$ cat config.mk
export PLATFORM = ihp-sg13g2
export DESIGN_NAME = alu_md_ctrl
export DESIGN_NICKNAME = d
export VERILOG_FILES = /design/src/rtl/alu_md_ctrl.sv
export SDC_FILE = /design/constraint.sdc
export NUM_CORES = 1
export LEC_CHECK = 0
export ABC_CLOCK_PERIOD_IN_PS = 2290
export BUFFER_PORTS_ARGS = -buffer_cell sg13g2_buf_4
export CORE_MARGIN = 20
export CORE_UTILIZATION = 30
export DETAILED_ROUTE_END_ITERATION = 10
export PLACE_DENSITY = 0.52
export SYNTH_ARGS = -nofsm -noshare
export SYNTH_HDL_FRONTEND = slang
export SYNTH_SLANG_ARGS = --single-unit
$ cat constraint.sdc
create_clock -name clk -period 2.29 [get_ports clk]
set_clock_uncertainty 0.1 [all_clocks]
set_input_delay 0.1145 -clock clk [delete_from_list [all_inputs] [get_ports clk]]
set_output_delay 0.1145 -clock clk [all_outputs]
set_load 0.1 [all_outputs]
$ cat src/rtl/alu_md_ctrl.sv
`default_nettype none
// ============================================================================
// Module   : alu_md_ctrl
// Purpose  : Issue controller / round-robin arbiter for the shared iterative
//            multiply/divide engine. Converts signed operands to magnitudes,
//            handles divide special cases without the engine, applies sign
//            fix-up and returns a tagged 2*OPR_LEN-bit result.
// Revision : 1.0 - initial release
// ============================================================================
module alu_md_ctrl #(
  parameter int OPR_LEN = 32
) (
  input  logic                   clk,
  input  logic                   rst,
  input  logic                   req0_valid,
  output logic                   req0_ready,
  input  logic [3:0]             req0_op,
  input  logic [OPR_LEN-1:0]     req0_a,
  input  logic [OPR_LEN-1:0]     req0_b,
  input  logic                   req1_valid,
  output logic                   req1_ready,
  input  logic [3:0]             req1_op,
  input  logic [OPR_LEN-1:0]     req1_a,
  input  logic [OPR_LEN-1:0]     req1_b,
  output logic                   resp_valid,
  input  logic                   resp_ready,
  output logic                   resp_id,
  output logic [2*OPR_LEN-1:0]   resp_data,
  output logic                   resp_err,
  output logic                   eng_start,
  output logic                   eng_div,
  output logic [OPR_LEN-1:0]     eng_a,
  output logic [OPR_LEN-1:0]     eng_b,
  input  logic                   eng_done,
  input  logic [2*OPR_LEN-1:0]   eng_prod,
  input  logic [OPR_LEN-1:0]     eng_quot,
  input  logic [OPR_LEN-1:0]     eng_rem
);

  localparam logic [3:0] OP_MUL   = 4'b1000;
  localparam logic [3:0] OP_MULU  = 4'b1001;
  localparam logic [3:0] OP_MULSU = 4'b1010;
  localparam logic [3:0] OP_DIV   = 4'b1011;
  localparam logic [3:0] OP_DIVU  = 4'b1100;
  localparam logic [3:0] OP_REM   = 4'b1101;
  localparam logic [3:0] OP_REMU  = 4'b1110;
  localparam int         MSB      = OPR_LEN - 1;
  localparam logic [OPR_LEN-1:0] MIN_NEG  = {1'b1, {(OPR_LEN-1){1'b0}}};
  localparam logic [OPR_LEN-1:0] ALL_ONES = '1;
  localparam logic [OPR_LEN-1:0] ZERO_W   = '0;

  typedef enum logic [2:0] {
    S_IDLE  = 3'd0,
    S_ISSUE = 3'd1,
    S_WAIT  = 3'd2,
    S_FIX   = 3'd3,
    S_RESP  = 3'd4
  } state_t;

  state_t                 state;
  logic                   last_grant;
  logic                   grant;
  logic                   accept;

  logic [3:0]             sel_op;
  logic [OPR_LEN-1:0]     sel_a;
  logic [OPR_LEN-1:0]     sel_b;
  logic                   sel_illegal;
  logic                   sel_is_div;
  logic                   sel_special;
  logic                   sel_neg;
  logic [OPR_LEN-1:0]     mag_a;
  logic [OPR_LEN-1:0]     mag_b;

  logic [3:0]             op_q;
  logic [OPR_LEN-1:0]     a_q;
  logic [OPR_LEN-1:0]     b_q;
  logic                   id_q;
  logic                   neg_q;
  logic                   special_q;
  logic [2*OPR_LEN-1:0]   prod_q;
  logic [OPR_LEN-1:0]     quot_q;
  logic [OPR_LEN-1:0]     rem_q;

  logic [2*OPR_LEN-1:0]   special_data;
  logic                   special_err;
  logic [2*OPR_LEN-1:0]   fix_data;

  // Round-robin grant: the sole valid requester, or on a tie the one not granted last
  always_comb begin
    grant = 1'b0;
    if (req0_valid && req1_valid) grant = ~last_grant;
    else if (req1_valid)          grant = 1'b1;
  end

  assign req0_ready = rst && (state == S_IDLE) && req0_valid && !grant;
  assign req1_ready = rst && (state == S_IDLE) && req1_valid &&  grant;
  assign accept     = req0_ready || req1_ready;

  assign sel_op = grant ? req1_op : req0_op;
  assign sel_a  = grant ? req1_a  : req0_a;
  assign sel_b  = grant ? req1_b  : req0_b;

  assign sel_illegal = (sel_op[3] == 1'b0) || (sel_op == 4'b1111);
  assign sel_is_div  = sel_op inside {OP_DIV, OP_DIVU, OP_REM, OP_REMU};
  // Divide-by-zero and signed overflow never reach the engine
  assign sel_special = sel_illegal
                     || (sel_is_div && (sel_b == ZERO_W))
                     || ((sel_op == OP_DIV || sel_op == OP_REM)
                         && (sel_a == MIN_NEG) && (sel_b == ALL_ONES));

  // Operand magnitudes and result-sign flag for the granted request
  always_comb begin
    mag_a   = sel_a;
    mag_b   = sel_b;
    sel_neg = 1'b0;
    case (sel_op)
      OP_MUL, OP_DIV: begin
        if (sel_a[MSB]) mag_a = -sel_a;
        if (sel_b[MSB]) mag_b = -sel_b;
        sel_neg = sel_a[MSB] ^ sel_b[MSB];
      end
      OP_MULSU: begin
        if (sel_a[MSB]) mag_a = -sel_a;
        sel_neg = sel_a[MSB];
      end
      OP_REM: begin
        // Remainder takes the dividend's sign; divisor magnitude still used
        if (sel_a[MSB]) mag_a = -sel_a;
        if (sel_b[MSB]) mag_b = -sel_b;
        sel_neg = sel_a[MSB];
      end
      default: ;
    endcase
  end

  // Bypass result for illegal ops, divide by zero and signed overflow
  always_comb begin
    special_data = '0;
    special_err  = 1'b0;
    if ((op_q[3] == 1'b0) || (op_q == 4'b1111)) begin
      special_err = 1'b1;
    end else if (b_q == ZERO_W) begin
      if (op_q == OP_DIV || op_q == OP_DIVU) special_data = {ZERO_W, ALL_ONES};
      else                                   special_data = {ZERO_W, a_q};
    end else if (op_q == OP_DIV) begin
      special_data = {ZERO_W, MIN_NEG};
    end
  end

  // Sign fix-up of the captured engine result
  always_comb begin
    case (op_q)
      OP_MUL, OP_MULU, OP_MULSU: fix_data = neg_q ? -prod_q : prod_q;
      OP_DIV, OP_DIVU:           fix_data = {ZERO_W, (neg_q ? -quot_q : quot_q)};
      default:                   fix_data = {ZERO_W, (neg_q ? -rem_q : rem_q)};
    endcase
  end

  // Control FSM with registered engine and response outputs
  always_ff @(posedge clk) begin
    if (!rst) begin
      state      <= S_IDLE;
      last_grant <= 1'b1;
      resp_valid <= 1'b0;
      resp_id    <= 1'b0;
      resp_data  <= '0;
      resp_err   <= 1'b0;
      eng_start  <= 1'b0;
      eng_div    <= 1'b0;
      eng_a      <= '0;
      eng_b      <= '0;
      op_q       <= '0;
      a_q        <= '0;
      b_q        <= '0;
      id_q       <= 1'b0;
      neg_q      <= 1'b0;
      special_q  <= 1'b0;
      prod_q     <= '0;
      quot_q     <= '0;
      rem_q      <= '0;
    end else begin
      case (state)
        S_IDLE: begin
          if (accept) begin
            op_q       <= sel_op;
            a_q        <= sel_a;
            b_q        <= sel_b;
            id_q       <= grant;
            neg_q      <= sel_neg;
            special_q  <= sel_special;
            last_grant <= grant;
            // Start pulse is raised here so it is visible in the ISSUE cycle
            eng_start  <= !sel_special;
            eng_div    <= sel_is_div;
            eng_a      <= mag_a;
            eng_b      <= mag_b;
            state      <= S_ISSUE;
          end
        end
        S_ISSUE: begin
          eng_start <= 1'b0;
          if (special_q) begin
            resp_data  <= special_data;
            resp_err   <= special_err;
            resp_id    <= id_q;
            resp_valid <= 1'b1;
            state      <= S_RESP;
          end else begin
            state <= S_WAIT;
          end
        end
        S_WAIT: begin
          if (eng_done) begin
            prod_q <= eng_prod;
            quot_q <= eng_quot;
            rem_q  <= eng_rem;
            state  <= S_FIX;
          end
        end
        S_FIX: begin
          resp_data  <= fix_data;
          resp_err   <= 1'b0;
          resp_id    <= id_q;
          resp_valid <= 1'b1;
          state      <= S_RESP;
        end
        S_RESP: begin
          if (resp_ready) begin
            resp_valid <= 1'b0;
            state      <= S_IDLE;
          end
        end
        default: state <= S_IDLE;
      endcase
    end
  end

endmodule
`default_nettype wire

# Yosys cells after proc, flatten, opt, wreduce, memory -nomap -nowiden
# Cells that the tools add are included.
[totals] out_inout_bits=135 input_bits=270 elab_cells=123 ff_bits=336
[classes] addsub=5 reduce_logical=37 bitwise=4 n_eq_ne=23 mux=35
[op_table] cell="$mux W32" n=10
[op_table] cell="$mux W64" n=4
[op_table] cell="$pmux W64 S2" n=2
[op_table] cell="$neg A32 Y32" n=4
[op_table] cell="$eq A32 B32 Y1 const B" n=2
[op_table] cell="$logic_not A32 Y1" n=2
[op_table] cell="$neg A64 Y64" n=1
[op_table] cell="$eq A4 B4 Y1 const B" n=13
[op_table] cell="$pmux W3 S5" n=1
[op_table] cell="$mux W3" n=4
[op_table] cell="$logic_and A1 B1 Y1" n=9
[op_table] cell="$mux W1" n=8
[op_table] cell="$ne A2 B2 Y1 const B" n=4
[op_table] cell="$pmux W1 S2" n=4
[op_table] cell="$reduce_and A2 Y1" n=4
[op_table] cell="$logic_or A1 B1 Y1" n=7
[op_table] cell="$eq A3 B2 Y1 const B" n=2
[op_table] cell="$reduce_and A3 Y1" n=2
[op_table] cell="$reduce_or A2 Y1" n=3
[op_table] cell="$reduce_or A3 Y1" n=2
[op_table] cell="$mux W4" n=1
[op_table] cell="$reduce_bool A2 Y1" n=2
[op_table] cell="$reduce_bool A4 Y1" n=1
[op_table] cell="$reduce_or A4 Y1" n=1
[op_table] cell="8 further kinds" n=11

# Longest topological paths before layout
[depth] depth_word=11 depth_mapped=13 ltp_nobuf=7

# Worst setup path after synthesis
# OpenSTA, ideal clock, no wires.
[synth_timing] kind="reg-to-reg" startpoint="register last_grant" endpoint="register eng_a[1]" path_stages_with_launch=11 synth_period_minus_slack_ps=2015 t_required_ps=2066 setup_ps=124 path_slack_ps=275 t_arrival_ps=1791 n_path_buf=6 path_cell_list="dfrbpq_1 > buf_2 > and2_1 > buf_2 > nor2_2 > buf_8 > buf_4 > buf_4 > buf_2 > nor2_1 > a21o_1"
[synth_via] elab_chain_len=6 elab_cells_between_ends=17 classes_between="1 x add/sub; 4 x eq/ne; 5 x mux; 1 x bitwise; 6 x reduce/logical"
[synth_rtl] element="from (decl)" line_no="61" text="logic last_grant;"
[synth_rtl] element="from (signal assigned)" line_no="192" text="last_grant <= grant;"
[synth_rtl] element="$not A1 Y1" line_no="92" text="if (req0_valid && req1_valid) grant = ~last_grant;"
[synth_rtl] element="$mux W1" line_no="92"
[synth_rtl] element="$logic_not A1 Y1" line_no="96" text="assign req0_ready = rst && (state == S_IDLE) && req0_valid && !grant;"
[synth_rtl] element="$logic_and A1 B1 Y1" line_no="96"
[synth_rtl] element="via req0_ready" line_no="16" text="output logic req0_ready,"
[synth_rtl] element="$logic_or A1 B1 Y1" line_no="98" text="assign accept = req0_ready || req1_ready;"
[synth_rtl] element="$reduce_and A2 Y1 (no source line)"
[synth_rtl] element="to (signal assigned)" line_no="196" text="eng_a <= mag_a;"
[synth_rtl] element="to (decl)" line_no="32" text="output logic [OPR_LEN-1:0] eng_a,"
# The timed path passes the listed nets, and every way through them passes these cells.
# A chain may end at the register's enable or synchronous reset.

# Final worst setup path
[layout_timing] startpoint="register last_grant" endpoint="register eng_a[1]"
[layout_via] elab_chain_len=6 elab_cells_between_ends=17 classes_between="1 x add/sub; 4 x eq/ne; 5 x mux; 1 x bitwise; 6 x reduce/logical"
[layout_rtl] element="$not A1 Y1 (*)" line_no="92"
[layout_rtl] element="$mux W1 (*)" line_no="92"
[layout_rtl] element="$mux W32, or another cell as far along" line_no="101" text="assign sel_a = grant ? req1_a : req0_a;"
[layout_rtl] element="$neg A32 Y32, or another cell as far along" line_no="119, 124, 129"
[layout_rtl] element="$mux W32, or another cell as far along" line_no="119, 124, 129"
[layout_rtl] element="$mux W32 or $reduce_and A2 Y1 (tied branches)"
# Every way passes the cells marked *; elsewhere a longest branch is shown, timed or not.

==> impl_metrics.yaml <==
outcome:
  outcome: "complete, no violations"
finish:
  drive_above_1_share_pct: 14.5
  postLayoutCoreUtil_pct: 40.1
  area_delta_synth_final_pct: 32.4
  nets: 3798
  num_antenna_cells: 0
  fillers: 8002
sta:
  drv_fanout: 0
  post-route-period-util_pct: 94.1
  setup_tns_ns: 0
  fmax_ghz: 0.464
  relSlewSlack_pct: 75.9
  slew_violations: 0
  hold_violations: 0
  final-setup-viol-count: 0
  tightest_slew_ns: 0.604
  min_period_ns: 2.16
  hold_ws_ns: 0.0463
  rsz0062_at_grt: "no"
die:
  die_area_sq_um: 159000
  ios: 405
  tapCellCount: 0
  initial_utilization_pct: 30.3
  num_rows: 94
  fp.dieH_microns: 398
  core_sq_um: 127000
  die_w_microns: 398
synthesis:
  yosys_most_used_dff: "dfrbpq_1"
  yosysTopAreaCell: "dfrbpq_1"
  syn_inst: 2640
  syn_area_per_cell_sq_um: 14.6
  yosysUniqueCellTypes: 35
  yosysWarnings: 1
  syn-cell-area_sq_um: 38500
  yosysSeqAreaShare_pct: 42.5
  synth_top_area_share_pct: 42.5
  synth_seq_cells: 334
  synth_area_leaders: "dfrbpq_1 43%, nand2_1 6.2%, a21oi_1 6.2%"
placed_design:
  gp_congestion: 0.597
  portBuffers: 404
  place.detailed.hpwl_mm: 96.0
grt:
  grt_overflow: 0
  track_usage_pct: 9.29
  grt_antenna_before_repair: 0
  grt_pass1_vias: 21645
  grt_max_degree: 9
  grt_pass1_wl_mm: 166
critical_path:
  worstPathRequired_ns: 2.37
  crit_arrival_ns: 2.23
  critPathLaunchType: "flip-flop"
  end_kind: "flip-flop"
  critPathKind: "flip-flop to flip-flop"
  worstPathMaxFanout: 8
clocking:
  cts-root-buf: "buf_16"
  htreeDepth: 3
  clk_latency_ns: 0.29
  path_clk_slew_ns: 0.03
  cts_tree: "built"
  numCtsBuffers: 51
  clock_tree.buffer_depth: 3
  cts.sinks: 334
pwr:
  combPwrFrac_pct: 30.8
  p_sw_mw: 6.96
  irDropWorstVdd_mv: 10.9
  internal_power_mw: 15.2
  power_mw: 22.1
  pwr-share-clk_pct: 25.1
  power_density_nw_per_um2: 434
  p_seq_share_pct: 44.1
  swShare_pct: 31.5
  leakagePower_nw: 5060
flow_run:
  drv_cap: 0
routing:
  drt-total-wl_mm: 116
  vias: 20401
  drt_drc_violations_left: 0
  vias_per_cell: 5.77
  firstDrtPassIters: 5
  detail-route-antenna-nets: 0
  wl_per_cell_microns: 32.7
  dr.first_iter.drc_count: 1165
hold_path:
  hp-class: "input pin to flip-flop"
==> cells in the mapped netlist, types with 25 or more instances <==
library cell	number
and2_1	51
xnor2_1	96
a21oi_1	263
buf_2	61
nor2_1	194
nand2_1	331
o21ai_1	247
a221oi_1	28
nand4_1	37
nor4_1	44
nor3_1	108
nand2b_1	153
buf_1	224
mux2_1	62
inv_1	25
nand3_1	79
xor2_1	67
dfrbpq_1	334
or2_1	43
a22oi_1	45
==> final timing paths <==
| check | from | to | slack (ns) | depth (start not counted) |
|---|---|---|---|---|
| min reg2reg | resp_data[39]$_SDFFE_PN0P_ | resp_data[39]$_SDFFE_PN0P_ | 0.18 | 2 |
| max reg2reg | last_grant$_SDFFE_PN1P_ | eng_a[1]$_SDFFE_PN0P_ | 0.13 | 11 |
| max | last_grant$_SDFFE_PN1P_ | eng_a[1]$_SDFFE_PN0P_ | 0.13 | 11 |
| min | req0_valid | last_grant$_SDFFE_PN1P_ | 0.05 | 4 |
==> cell families after synthesis <==
kind of cell	count (synthesis)	synth area share, %
xor+xnor	163	6.15
mux	62	2.92
flops	334	42.5
buf+inv	341	7.51
simple gates	1139	26.0
compound gates	600	14.9
other cells	1	0.0189
==> per-stage QoR <==
stage | area, sq um | worst slack, ns | instances
floorplan | 40900 | 0.275 | 2973
CTS | 50900 | 0.118 | 3532
global placement | 46100 | 0.155 | 3340
global route | 51000 | 0.00722 | 3533
detailed placement | 46100 | 0.152 | 3340
finish | 51000 | 0.135 | 3533
==> repair_timing <==
item | 4_1_cts | 5_1_grt
endpoints found under the hold margin | 133 | 0
hold buffers | 134 | 0
endpoints found under the setup margin | 0 | 4
setup buffers | 0 | 1
gates resized for setup | 0 | 3
==> cell usage in the layout, fill, tap and decap left out, types with 57 or more instances in the layout <==
cell type,Yosys,layout
a21oi_1,263,263
buf_1,224,249
buf_16,2,57
buf_4,22,406
dfrbpq_1,334,334
dlygate4sd3_1,0,134
mux2_1,62,62
nand2_1,331,331
nand2b_1,153,153
nand3_1,79,79
nor2_1,194,194
nor3_1,108,108
o21ai_1,247,247
tiehi,1,334
xnor2_1,96,96
xor2_1,67,67
==> power groups by stage <==
| stage | Combinational, mW | Clock [mW] | Sequential [mW] |
|---|---|---|---|
| 2_1_floorplan | 3.53 | 0 | 11.0 |
| 3_3_place_gp | 6.67 | 0 | 9.82 |
| 3_5_place_dp | 6.65 | 0 | 9.83 |
| 4_1_cts | 6.83 | 5.60 | 9.76 |
| 5_1_grt | 7.37 | 5.83 | 9.84 |
| 6_report | 6.83 | 5.56 | 9.75 |
==> registers in the layout, summed over array words and instances, names as in the netlist <==
name and flops:
prod_q 64, resp_data 64, eng_a 32, eng_b 32, quot_q 32, rem_q 32, a_q 31, b_q 31
op_q 4, state 3, eng_div 1, eng_start 1, id_q 1, last_grant 1, neg_q 1, resp_err 1
resp_id 1, resp_valid 1, special_q 1
==> worst max-delay path, cell delays in order, from the launching register on <==
cell	delay (ns)
dfrbpq_1	0.20
nand2_1	0.13
buf_1	0.22
and3_1	0.18
a21oi_1	0.07
nor4_1	0.18
buf_2	0.16
buf_1	0.13
nand2_1	0.08
xnor2_1	0.09
dlygate4sd3_1	0.38
a21o_1	0.11
==> per-layer routing <==
layer | track usage, % | wire, microns
Metal2 | 20.3 | 54600
Metal3 | 17.0 | 58200
Metal4 | 0.0580 | 2460
Metal5 | 0.0726 | 305
==> cell type report <==
| type | instances | area (sq um) | share of cell area, % |
|---|---|---|---|
| Inverter | 25 | 136 | 0.267 |
| Sequential cell | 334 | 16400 | 32.1 |
| Clock inverter | 1 | 7.26 | 0.0142 |
| Tie cell | 334 | 2420 | 4.76 |
| Multi-Input combinational cell | 1964 | 19300 | 37.8 |
| Clock buffer | 57 | 2590 | 5.07 |
| Timing Repair Buffer | 818 | 10200 | 20.0 |
Note: power is estimated with default switching activity, not from simulation.
